--- src/rtl/register_file_banked.sv ---
// Banked register file with byte-lane writes, forwarding read ports, an internal
// auto-incrementing PC and a sequential valid/ready register dump engine.
module register_file_banked #(
  parameter int REG_WIDTH = 16,
  parameter int REG_COUNT = 8,
  parameter int RD_PORTS  = 2,
  parameter int PC_ADDR   = REG_COUNT - 1,
  parameter int PC_RESET  = 0,
  parameter int PC_STEP   = 2,
  localparam int AW       = (REG_COUNT > 1) ? $clog2(REG_COUNT) : 1
) (
  input  logic                          clk,
  input  logic                          rst,
  input  logic [1:0]                    wr_en,
  input  logic [AW-1:0]                 wr_addr,
  input  logic [REG_WIDTH-1:0]          wr_data,
  input  logic [RD_PORTS*AW-1:0]        rd_addr,
  input  logic [RD_PORTS-1:0]           rd_size,
  output logic [RD_PORTS*REG_WIDTH-1:0] rd_data,
  input  logic                          pc_inc,
  output logic [REG_WIDTH-1:0]          pc_out,
  input  logic                          dump_start,
  output logic                          dump_busy,
  output logic                          dump_valid,
  input  logic                          dump_ready,
  output logic [AW-1:0]                 dump_addr,
  output logic [REG_WIDTH-1:0]          dump_data
);

  localparam int HALF = REG_WIDTH / 2;
  localparam logic [AW:0]          COUNT_W   = (AW + 1)'(REG_COUNT);
  localparam logic [AW-1:0]        LAST_IDX  = AW'(REG_COUNT - 1);
  localparam logic [REG_WIDTH-1:0] PC_RST_W  = REG_WIDTH'(PC_RESET);
  localparam logic [REG_WIDTH-1:0] PC_STEP_W = REG_WIDTH'(PC_STEP);

  typedef enum logic {IDLE, SEND} dump_state_t;

  logic [REG_WIDTH-1:0] regs [REG_COUNT];
  logic                 wr_ok;
  logic [REG_COUNT-1:0] wr_lo, wr_hi;

  dump_state_t          state, state_nx;
  logic [AW-1:0]        idx, idx_nx;

  logic [AW-1:0]        rd_a;
  logic [REG_WIDTH-1:0] rd_word;

  assign wr_ok  = {1'b0, wr_addr} < COUNT_W;
  assign pc_out = regs[PC_ADDR];

  always_comb begin
    wr_lo = '0;
    wr_hi = '0;
    for (int unsigned i = 0; i < REG_COUNT; i++) begin
      wr_lo[i] = wr_ok && (wr_addr == AW'(i)) && wr_en[0];
      wr_hi[i] = wr_ok && (wr_addr == AW'(i)) && wr_en[1];
    end
  end

  // A lane write to the PC suppresses the increment; the unwritten lane keeps its old value.
  always_ff @(posedge clk) begin
    if (rst) begin
      for (int unsigned i = 0; i < REG_COUNT; i++)
        regs[i] <= (i == PC_ADDR) ? PC_RST_W : '0;
    end else begin
      for (int unsigned i = 0; i < REG_COUNT; i++) begin
        if (i == PC_ADDR && pc_inc && !wr_lo[i] && !wr_hi[i])
          regs[i] <= regs[i] + PC_STEP_W;
        if (wr_lo[i])
          regs[i][HALF-1:0] <= wr_data[HALF-1:0];
        if (wr_hi[i])
          regs[i][REG_WIDTH-1:HALF] <= wr_data[REG_WIDTH-1:HALF];
      end
    end
  end

  // Out-of-range read indices match no register and cannot match a valid write, so they read 0.
  always_comb begin
    rd_data = '0;
    rd_a    = '0;
    rd_word = '0;
    for (int unsigned p = 0; p < RD_PORTS; p++) begin
      rd_a    = rd_addr[p*AW +: AW];
      rd_word = '0;
      for (int unsigned i = 0; i < REG_COUNT; i++)
        if (rd_a == AW'(i))
          rd_word = regs[i];
      if (wr_ok && wr_addr == rd_a && wr_en[0])
        rd_word[HALF-1:0] = wr_data[HALF-1:0];
      if (wr_ok && wr_addr == rd_a && wr_en[1])
        rd_word[REG_WIDTH-1:HALF] = wr_data[REG_WIDTH-1:HALF];
      if (!rd_size[p])
        rd_word[REG_WIDTH-1:HALF] = {HALF{rd_word[HALF-1]}};
      rd_data[p*REG_WIDTH +: REG_WIDTH] = rd_word;
    end
  end

  always_ff @(posedge clk) begin
    if (rst) begin
      state <= IDLE;
      idx   <= '0;
    end else begin
      state <= state_nx;
      idx   <= idx_nx;
    end
  end

  always_comb begin
    state_nx   = state;
    idx_nx     = idx;
    dump_busy  = 1'b0;
    dump_valid = 1'b0;
    case (state)
      IDLE: begin
        if (dump_start) begin
          state_nx = SEND;
          idx_nx   = '0;
        end
      end
      SEND: begin
        dump_busy  = 1'b1;
        dump_valid = 1'b1;
        if (dump_ready) begin
          if (idx == LAST_IDX) begin
            state_nx = IDLE;
            idx_nx   = '0;
          end else begin
            idx_nx = idx + AW'(1);
          end
        end
      end
      default: state_nx = IDLE;
    endcase
  end

  assign dump_addr = idx;

  always_comb begin
    dump_data = '0;
    for (int unsigned i = 0; i < REG_COUNT; i++)
      if (idx == AW'(i))
        dump_data = regs[i];
  end

endmodule

--- config.mk ---
export PLATFORM = ihp-sg13g2
export DESIGN_NAME = register_file_banked
export DESIGN_NICKNAME = d
export VERILOG_FILES = /design/src/rtl/register_file_banked.sv
export SDC_FILE = /design/constraint.sdc
export NUM_CORES = 1
export LEC_CHECK = 0
export BUFFER_PORTS_ARGS = -buffer_cell sg13g2_buf_2
export CORE_MARGIN = 18
export CORE_UTILIZATION = 55
export DETAILED_ROUTE_END_ITERATION = 7
export PLACE_DENSITY = 0.76
export SLEW_MARGIN = 15
export SYNTH_ARGS = -nofsm -noshare
export SYNTH_HDL_FRONTEND = slang
export SYNTH_SLANG_ARGS = --single-unit
--- constraint.sdc ---
create_clock -name clk -period 1.7 [get_ports clk]
set_clock_uncertainty 0.15 [all_clocks]
set_input_delay 0.17 -clock clk [delete_from_list [all_inputs] [get_ports clk]]
set_output_delay 0.17 -clock clk [all_outputs]
set_load 0.01 [all_outputs]
==> impl_results.md, run 1 <==
- Number of global-route vias before repair: 9,363
- Share of layout cells above drive strength 1: 16.91%
- Combinational power share: 9.7%
- CTS Buffer Depth: 3
- Congestion Overflow GR: 0
- Number of max-cap violations: 0
- Residual DRC count: 0
- Num rows: 46
- Fin Hold WS: 33.25 ps
- Clock Latency Late Sink: 370 ps
- DIE HEIGHT: 213.4 um
- Place WS: 57.74 ps
- Metal4 WL: 4.062 mm
- Peak VDD IR: 0.02403 V
- Commonest cells post-synth: dfrbpq_1, o21ai_1, nand2_1
- Tap Count: 0
- # setup viols final: 1
- Static Leak: 724.8 nW
- Vias per cell: 6.700
- Worst setup margin: -11.94 ps
- Pins over their fanout limit: 1
- Largest net degree at the start of global routing: 17
- CTS tree: built
- Worst-path cell chain: buf_2, nand2_1, nand3_1, a22oi_1, a21o_2, o21ai_1, buf_2
- Dominant synthesized flop cell: dfrbpq_1
- Clock sinks: 132
- PortBufs: 102
- 1st-iter DRT viols: 905
- RSZ-0062 raised after global routing: yes
- Vias: 9,628
- Initial antenna violation count: 0
- Slew at the pin closest to its max-slew limit: 570.1 ps
- Cell taking the most area after synthesis: dfrbpq_1
- Outcome: finished, violations left
- Post-layout min period: 1712 ps
- Root Driver: buf_8
- Worst Setup Path Type: reg -> out
- Share of the synthesized area in the top cell type: 37.37%
- Gp weighted congestion: 0.5906
- Top-level port count: 103
- Final Net Count: 1,469
- CTS Buf Count: 49
- N_diodes: 0
- Hold/Removal Path Class: in -> reg
- DR WL Metal3: 22.67 mm
- Clock share of power: 43.1%
- Core area: 30,800 um^2
- Slowest stage delay, CP: 200 ps
- Psw: 1.794 mW
- Most frequent cell after synthesis: dfrbpq_1
- Htree depth: 5
- Synth unique cells: 37
- CTS clk-pin slew, worst paths: 20 ps
- Worst Path Required: 1380 ps
- CP Launch Type: flop
- Flop pwr share: 47.1%
- DIE AREA: 45,530 um^2
- DPL Wire Length: 37.19 mm
- Crit. End Element: output pin
- Crit path DAT: 1390 ps
- Synth area leaders: dfrbpq_1, mux2_1, mux4_1, o21ai_1, nand2_1
- Final cell count without fillers: 1,437
- Layout area overhead: 24.71%
- Slowest-stage cell, CP: a21o_2
- Die X-Extent: 213.4 um
- Wl on Metal2: 21.38 mm
- Synth warn: 1
- First-pass GRT wire length: 71.37 mm
- TritonRoute pass-1 iters: 4
- PD cells: 430.5 nW/um^2
- Switch share: 19.30%
- Synth Register Bits: 132
- Syn Std Cell Area: 17,310 um^2
- Tcrit/Tclk final: 100.7%
- Hold Violations, Final: 0
- CP dominant cell by count: buf_2
- Tot Pwr: 9.292 mW
- Post-Synthesis Cells: 1,087
- Overall Global Routing Usage: 13.95%
- Part of the Yosys area used for sequential elements: 37.37%
- DR WL/cell: 33.67 um
- Max Fanout on Critical Path: 8
- Post-route antenna net violation count: 0
- Final Slew Violations: 0
- Fmax: 0.5841 GHz
- Initial core utilization: 56.19%
- Slew margin rel.: 77.26%
- Int Power: 7.497 mW
- Failing checks: max-fanout violations, negative setup slack
- Fill count: 1,438
- Mean post-synth cell area: 15.92 um^2
- Post-Place Cells: 1,343
- Routed Wire Length: 48.38 mm
## power groups by stage
stage	Sequential [mW]	Combinational [mW]	Clock (mW)
final	4.38	0.904	4.01
after global routing	4.38	0.966	4.17
after CTS	4.37	0.867	4.00
after detailed placement	4.40	0.838	0
after global placement	4.40	0.827	0
after floorplan	4.37	0.585	0
## final timing paths
kind	start	endpoint	slack (ps)	cells past startpoint
max	regs[0][23]$_SDFFCE_PN0P_	rd_data[12]	-10	7
min	wr_data[12]	regs[1][12]$_SDFFCE_PN0P_	30	4
max reg2reg	regs[1][49]$_SDFFCE_PP0P_	regs[1][63]$_SDFFCE_PP0P_	170	6
min reg2reg	regs[1][7]$_SDFFCE_PN0P_	regs[1][7]$_SDFFCE_PN0P_	180	2
## placed cells by master, fill, tap and decap left out, types with 2 or more instances in the layout
master,count
nor4_1,2
a22oi_1,65
nor4_2,2
mux4_1,40
dfrbpq_1,115
a21o_1,9
nor2_1,37
buf_8,44
nor3_2,7
nor2b_1,50
or2_1,5
xor2_1,14
inv_1,39
dlygate4sd3_1,15
buf_4,7
nor2_2,6
inv_2,2
a21oi_1,58
buf_1,134
nand2_1,121
a221oi_1,36
nor3_1,14
tiehi,132
nand3_1,28
mux2_1,102
buf_2,133
nand2b_1,9
nand4_1,6
xnor2_1,7
buf_16,19
dfrbpq_2,17
o21ai_1,131
and2_1,21
nand3b_1,2
## critical path: cells and delay by family, from the launching register on
kind / cells / cell delay [ps]
AO/OA/AOI/OAI: 3 / 440
buffers and inverters: 2 / 220
flip-flops: 1 / 180
AND/OR/NAND/NOR: 2 / 180
## state kept, by name, indices dropped and copies added, names as in the netlist
name / cells
dump_addr: 3
state: 1
regs: 128
## kinds of logic (layout without fill, tap and decap cells)
logic type	Yosys count	in the layout	share of synthesized area [%]
muxes	142	142	19.50
other	1	132	0.04194
DFF	132	132	37.37
xor gates and xnor gates	21	21	1.762
and+or+nand+nor	315	315	15.36
AOI/OAI and AO/OA	301	301	17.82
buffers and inverters	175	394	8.137
## final cells by class
cell class | instances | area [um^2] | share of cell area, %
Multi-Input combinational cell | 779 | 9464 | 43.85
Sequential cell | 132 | 6497 | 30.11
Timing Repair Buffer | 303 | 2921 | 13.54
Clock buffer | 49 | 1504 | 6.969
Tie cell | 132 | 958.0 | 4.439
Inverter | 38 | 215.9 | 1.000
Clock inverter | 4 | 21.77 | 0.1009
## metrics by stage
| step | instance area (um^2) | TNS, ps | utilization (%) |
|---|---|---|---|
| floorplan | 18260 | 0 | - |
| global placement | 19230 | 0 | 62.45 |
| detailed placement | 19230 | 0 | 62.45 |
| CTS | 21200 | -13.97 | 68.85 |
| global route | 21580 | -1098 | 70.08 |
| finish | 21580 | -11.94 | 70.08 |
## routing by layer
metal | vias to the layer above | GRT usage (%) | share of wire [%]
Metal4 | 20 | 1.651 | 8.4
Metal3 | 567 | 23.93 | 47
Metal2 | 4440 | 31.09 | 44
Metal5 | - | 0 | 0.55
Metal1 | 4601 | - | -
## repair_timing
item,in CTS,in global routing
setup buffers,5,22
endpoints found under the setup margin,32,40
endpoints found under the hold margin,61,0
cloned,0,0
pin swaps,5,22
hold buffers,15,0
gates resized for setup,44,37
(Power assumes the default switching activity.)
==> inputs of run 2 (changes only) <==
- CELL_PAD_IN_SITES_DETAIL_PLACEMENT: not set -> 1
- CELL_PAD_IN_SITES_GLOBAL_PLACEMENT: not set -> 2
- CORE_UTILIZATION: 55 -> 40
- PLACE_DENSITY: 0.76 -> not set
- PLACE_DENSITY_LB_ADDON: not set -> 0.1
==> run 2 against run 1 <==
Effect of this change:
- power rose by 1.3%
- largest power group unchanged
- design area rose by 1.4%
- the flow finishes with violations (max-fanout violations)
- combinational power rose by 6.2%
- core utilization fell by 18 points
- first-iteration DRC count fell by 49%
- via count fell by 3.6%
- routed wire length rose by 15%
==> impl_results.md, run 2 (synthesized netlist as in run 1, its figures left out) <==
- CTS tree: built
- Crit. End Element: output pin
- Area taken by flip-flops and latches: 6510 um^2 (+0.20%)
- Commonest non-fill, non-tap cell in the layout: buf_2
- R2R depth: 6 (unchanged)
- Peak VDD IR: 0.007960 V (-67%)
- Static Leak: 1283 nW (+77%)
- Max Fanout on Critical Path: 6 (-2)
- Max reg flops: 128 (unchanged)
- Initial core utilization: 40.89% (-15 points)
- Final Slew Violations: 0 (unchanged)
- Vias per cell: 6.348 (-5.3%)
- Tcrit/Tclk final: 99.30% (-1.4 points)
- N_diodes: 0 (unchanged)
- Clock Latency Late Sink: 370 ps (about the same)
- Worst hold path depth: 5 (+1)
- Root Driver: buf_8
- Num rows: 54 (+17%)
- Biggest register: regs
- DIE AREA: 59,540 um^2 (+31%)
- CTS Buffer Depth: 3 (unchanged)
- Fmax: 0.5924 GHz (+1.4%)
- Post-route antenna net violation count: 0 (unchanged)
- Setup TNS Final: 0 ps (+11.94 ps)
- Area of the multi-input gates: 9477 um^2 (+0.13%)
- Most frequent cells in the layout: buf_2, buf_1, tiehi
- PortBufs: 102 (unchanged)
- DIE HEIGHT: 244 um (+14%)
- TritonRoute pass-1 iters: 4 (unchanged)
- Slowest-stage cell, CP: dfrbpq_2
- Metal4 WL: 1.423 mm (-65%)
- CP dominant cell by count: buf_2
- CTS clk-pin slew, worst paths: 30 ps (about the same)
- Worst-path cell chain: buf_2, nor2_2, a22oi_1, a21o_1, o21ai_1, buf_2
- Layout area overhead: 26.43%
- Place WS: -28.31 ps (-86.05 ps)
- Placed Area: 19,620 um^2 (+2.0%)
- Number of global-route vias before repair: 9,813 (+4.8%)
- Fill count: 2,863 (+99%)
- Outcome: finished, violations left
- Slew at the pin closest to its max-slew limit: 317.9 ps (-252.2 ps)
- Routed Wire Length: 55.77 mm (+15%)
- DPL Wire Length: 43.99 mm (+18%)
- Wl on Metal2: 26.52 mm (+24%)
- 1st-iter DRT viols: 461 (-49%)
- Hold Violations, Final: 0 (unchanged)
- Top-level port count: 103 (unchanged)
- Largest net degree at the start of global routing: 17 (unchanged)
- Pins over their fanout limit: 1 (unchanged)
- # setup viols final: 0 (-1)
- Final Net Count: 1,494 (+1.7%)
- Hold/Removal Path Class: in -> reg
- Congestion Overflow GR: 0 (unchanged)
- DR WL Metal3: 27.79 mm (+23%)
- Residual DRC count: 0 (unchanged)
- Slowest stage delay, CP: 230 ps (+30 ps)
- Worst Setup Path Type: reg -> out
- Overall Global Routing Usage: 12.32% (-1.6 points)
- Share of layout cells above drive strength 1: 19.08% (+2.2 points)
- Worst setup margin: 11.93 ps (+23.88 ps)
- Clock sinks: 132 (unchanged)
- Failing checks: max-fanout violations
- PD cells: 430.4 nW/um^2 (about the same)
- Worst Path Required: 1380 ps (about the same)
- Tot Pwr: 9.416 mW (+1.3%)
- Slew margin rel.: 87.32% (+10 points)
- Htree depth: 5 (unchanged)
- Post-layout min period: 1688 ps (-23.88 ps)
- Core area: 42,330 um^2 (+37%)
- First-pass GRT wire length: 80.35 mm (+13%)
- CP Launch Type: flop
- Initial antenna violation count: 0 (unchanged)
- Tap Count: 0 (unchanged)
- CTS Buf Count: 49 (unchanged)
- RSZ-0062 raised after global routing: yes
- Non-Filler Cell Area, Final: 21,880 um^2 (+1.4%)
- Number of max-cap violations: 0 (unchanged)
- Gp weighted congestion: 0.5532 (-6.3%)
- DR WL/cell: 38.15 um (+13%)
- Crit path DAT: 1370 ps (-20 ps)
- Die X-Extent: 244 um (+14%)
- Vias: 9,281 (-3.6%)
- Flop2flop setup slack: 310 ps (+140 ps)
run 2: cell count changes in the layout (fill, tap and decap cells not counted), moves of 2 or more:
cell | previous run | this run
a21oi_1 | 58 | 55
a21oi_2 | 1 | 4
buf_16 | 19 | 17
buf_2 | 133 | 147
buf_4 | 7 | 15
buf_8 | 44 | 49
dfrbpq_1 | 115 | 108
dfrbpq_2 | 17 | 24
run 2: cell type report:
type	count	area share, %
multi-input combinational	779	43.31
sequential	132	29.75
timing repair buffer	328	14.59
clock buffer	49	6.875
tie	132	4.378
inverter	38	0.9951
clock inverter	4	0.09951
run 2: what timing repair did:
action	in CTS	in global routing
setup buffers	8	16
hold buffers	15	0
pin swaps	3	18
hold endpoints to repair	42	0
gates resized for setup	45	42
setup endpoints to repair	32	40
run 2: metrics by stage:
stage               util (%)  hold WS [ps]  instances
finish                 51.69         37.84       1462
global route           51.69         40.57       1462
CTS                    51.04         12.02       1448
detailed placement     46.36         182.9       1373
global placement       46.36         182.3       1373
floorplan                  -         142.8       1218
run 2: power breakdown:
part,internal (mW),switching (mW)
Combinational,0.419,0.540
Clock,2.80,1.28
Sequential,4.31,0.0722
Total,7.52,1.89
run 2: metal layers:
| layer | vias to the layer above | share of wire, % | GRT usage, % |
|---|---|---|---|
| Metal3 | 184 | 50 | 22.19 |
| Metal5 | - | 0.082 | 0 |
| Metal1 | 4645 | - | - |
| Metal2 | 4445 | 48 | 26.99 |
| Metal4 | 7 | 2.6 | 0.5359 |
run 2: worst max-delay path, delay by kind of cell (launching register included):
family          cells  cell delay (ps)
compound gates      3              340
flops               1              230
buf+inv             2              250
simple gates        1              170
run 2: final timing paths:
| path | startpoint | end |
|---|---|---|
| worst max-delay path | dump_addr[1]$_SDFFE_PP0P_ | dump_data[7] |
| worst min-delay path | pc_inc | regs[1][49]$_SDFFCE_PP0P_ |
| worst max register to register | regs[1][51]$_SDFFCE_PP0P_ | regs[1][63]$_SDFFCE_PP0P_ |
| worst min register to register | regs[0][22]$_SDFFCE_PN0P_ | regs[0][22]$_SDFFCE_PN0P_ |
==> inputs of run 3 (changes only) <==
- CORE_MARGIN: 18 -> 20
==> run 3 against run 2 <==
Effect of this change:
- the flow finishes with violations (max-fanout violations, negative setup slack)
- core utilization rose by 0.28 points
- power shrank 0.12%
- combinational power increased by 1%
- sequential share of layout area down 0.22 points
- die area up 3.3%
- register-to-register slack got worse by 60 ps
- final cell count rose by 0.62%
- sequential cell count unchanged
- routed wire length barely moved
- via count up 2.1%
- highest routed layer unchanged
==> impl_results.md, run 3 (synthesized netlist as in run 1, its figures left out) <==
- Post-route antenna net violation count: 0 (unchanged)
- DIE HEIGHT: 248 um (+1.6%)
- CTS Buffer Depth: 3 (unchanged)
- Static Leak: 1274 nW (-0.75%)
- Worst Path Required: 1380 ps (about the same)
- First-pass GRT wire length: 80.23 mm (-0.15%)
- Initial core utilization: 40.79% (-0.094 points)
- Slew margin rel.: 85.19% (-2.1 points)
- Max reg flops: 128 (unchanged)
- Vias: 9,477 (+2.1%)
- Tcrit/Tclk final: 102.2% (+2.9 points)
- Setup TNS Final: -50.58 ps (-50.58 ps)
- Final Slew Violations: 0 (unchanged)
- CTS tree: built
- # setup viols final: 3 (+3)
- Final Net Count: 1,503 (+0.60%)
- DR WL/cell: 37.90 um (-0.66%)
- Flop pwr share: 46.6% (about the same)
- DPL Wire Length: 43.99 mm (about the same)
- Tot Pwr: 9.405 mW (-0.12%)
- Combinational power share: 10.4% (+0.2 points)
- Top-level port count: 103 (unchanged)
- Tap Count: 0 (unchanged)
- Psw: 1.873 mW (-0.90%)
- Pins over their fanout limit: 1 (unchanged)
- Post-Place Cells: 1,372 (-0.073%)
- CP Launch Type: flop
- Htree depth: 5 (unchanged)
- Residual DRC count: 0 (unchanged)
- Slew at the pin closest to its max-slew limit: 371.4 ps (+53.51 ps)
- CTS Buf Count: 49 (unchanged)
- Root Driver: buf_8
- RSZ-0062 raised after global routing: yes
- Post-layout min period: 1737 ps (+49.42 ps)
- Most frequent cells in the layout: buf_1, buf_2, tiehi
- Clock Latency Late Sink: 370 ps (about the same)
- Clock sinks: 132 (unchanged)
- Number of global-route vias before repair: 9,914 (+1.0%)
- Int Power: 7.531 mW (about the same)
- Share of layout cells above drive strength 1: 18.83% (-0.25 points)
- Crit path DAT: 1420 ps (+50 ps)
- Hold/Removal Path Class: in -> reg
- Final cell count without fillers: 1,471 (+0.62%)
- Commonest non-fill, non-tap cell in the layout: buf_1
- CTS clk-pin slew, worst paths: 30 ps (about the same)
- Worst hold path depth: 4 (-1)
- Failing checks: max-fanout violations, negative setup slack
- Gp weighted congestion: 0.5154 (-6.8%)
- Biggest register: regs
- Switch share: 19.92% (-0.16 points)
- Worst setup margin: -37.49 ps (-49.42 ps)
- Num rows: 54 (unchanged)
- Peak VDD IR: 0.01796 V (+130%)
- Wl on Metal2: 26.99 mm (+1.8%)
- TritonRoute pass-1 iters: 4 (unchanged)
- PortBufs: 102 (unchanged)
- Overall Global Routing Usage: 11.79% (-0.53 points)
- N_diodes: 0 (unchanged)
- Clock share of power: 43.1% (-0.2 points)
- Die X-Extent: 248 um (+1.6%)
- Layout area overhead: 27.41%
- DIE AREA: 61,500 um^2 (+3.3%)
- Max Fanout on Critical Path: 4 (-2)
- Routed Wire Length: 55.75 mm (about the same)
- Placed Area: 19,580 um^2 (-0.20%)
- Initial antenna violation count: 0 (unchanged)
- Fmax: 0.5755 GHz (-2.8%)
- Hold Violations, Final: 0 (unchanged)
- Vias per cell: 6.443 (+1.5%)
- Metal4 WL: 1.333 mm (-6.3%)
- Number of max-cap violations: 0 (unchanged)
- Worst Setup Path Type: reg -> out
- DR WL Metal3: 27.41 mm (-1.3%)
- Largest net degree at the start of global routing: 17 (unchanged)
- PD cells: 426.6 nW/um^2 (-0.88%)
- Crit. End Element: output pin
- Congestion Overflow GR: 0 (unchanged)
- Non-Filler Cell Area, Final: 22,050 um^2 (+0.77%)
- Core area: 42,420 um^2 (+0.23%)
- 1st-iter DRT viols: 518 (+12%)
- Outcome: finished, violations left
- R2R depth: 6 (unchanged)
-- run 3: changes by cell type in the layout (fill, tap and decap cells not counted), moves of 3 or more --
cell	previous run	this run
buf_8	49	53
nor2_1	36	32
buf_1	134	148
dlygate4sd3_1	15	19
buf_4	15	12
nor2_2	7	11
buf_2	147	137
-- run 3: path summary, 6_finish.rpt --
check | startpoint | slack [ps] | to
worst min-delay path | wr_data[8] | 30 | regs[1][24]$_SDFFCE_PN0P_
worst max register to register | regs[1][51]$_SDFFCE_PP0P_ | 250 | regs[1][61]$_SDFFCE_PP0P_
worst min register to register | regs[0][22]$_SDFFCE_PN0P_ | 180 | regs[0][22]$_SDFFCE_PN0P_
worst max-delay path | regs[0][24]$_SDFFCE_PN0P_ | -40 | rd_data[8]
-- run 3: worst max-delay path, stage by stage, from the launching register on --
cell and delay (ps):
dfrbpq_2 210, mux2_1 130, a22oi_1 100, nand2_1 80, a221oi_1 310, o21ai_1 100, buf_2 100
-- run 3: what timing repair did --
item,CTS,global route
setup buffers,15,14
hold buffers,19,0
hold endpoints to repair,61,0
pin swaps,13,17
gates cloned,0,0
gates resized for setup,52,43
setup endpoints to repair,33,61
-- run 3: per-stage QoR --
step	hold slack, ps	utilization, %	setup slack (ps)
floorplan	142.8	-	285.8
global placement	174.5	46.16	48.13
detailed placement	176.7	46.16	10.31
CTS	8.858	51.19	-1.968
global route	34.79	51.97	-106.9
finish	31.10	51.97	-37.49
-- run 3: area by class of cell --
type | instances | area, um^2
Clock buffer | 49 | 1504
Clock inverter | 4 | 21.77
Fill cell | 2885 | 20380
Inverter | 38 | 215.9
Multi-Input combinational cell | 779 | 9518
Sequential cell | 132 | 6512
Tie cell | 132 | 958.0
Timing Repair Buffer | 337 | 3319
-- run 3: power groups by stage --
stage | clock network [mW] | logic, mW | registers (mW)
floorplan | 0 | 0.585 | 4.37
global placement | 0 | 0.898 | 4.40
detailed placement | 0 | 0.906 | 4.40
CTS | 4.06 | 0.944 | 4.37
global route | 4.22 | 1.05 | 4.39
finish | 4.05 | 0.974 | 4.38
-- run 3: metal layers --
| metal | global-route usage [%] | vias up | share of wire [%] |
|---|---|---|---|
| Metal5 | 0 | - | 0.011 |
| Metal4 | 0.1846 | 4 | 2.4 |
| Metal3 | 20.97 | 226 | 49 |
| Metal2 | 26.55 | 4571 | 48 |
| Metal1 | - | 4676 | - |
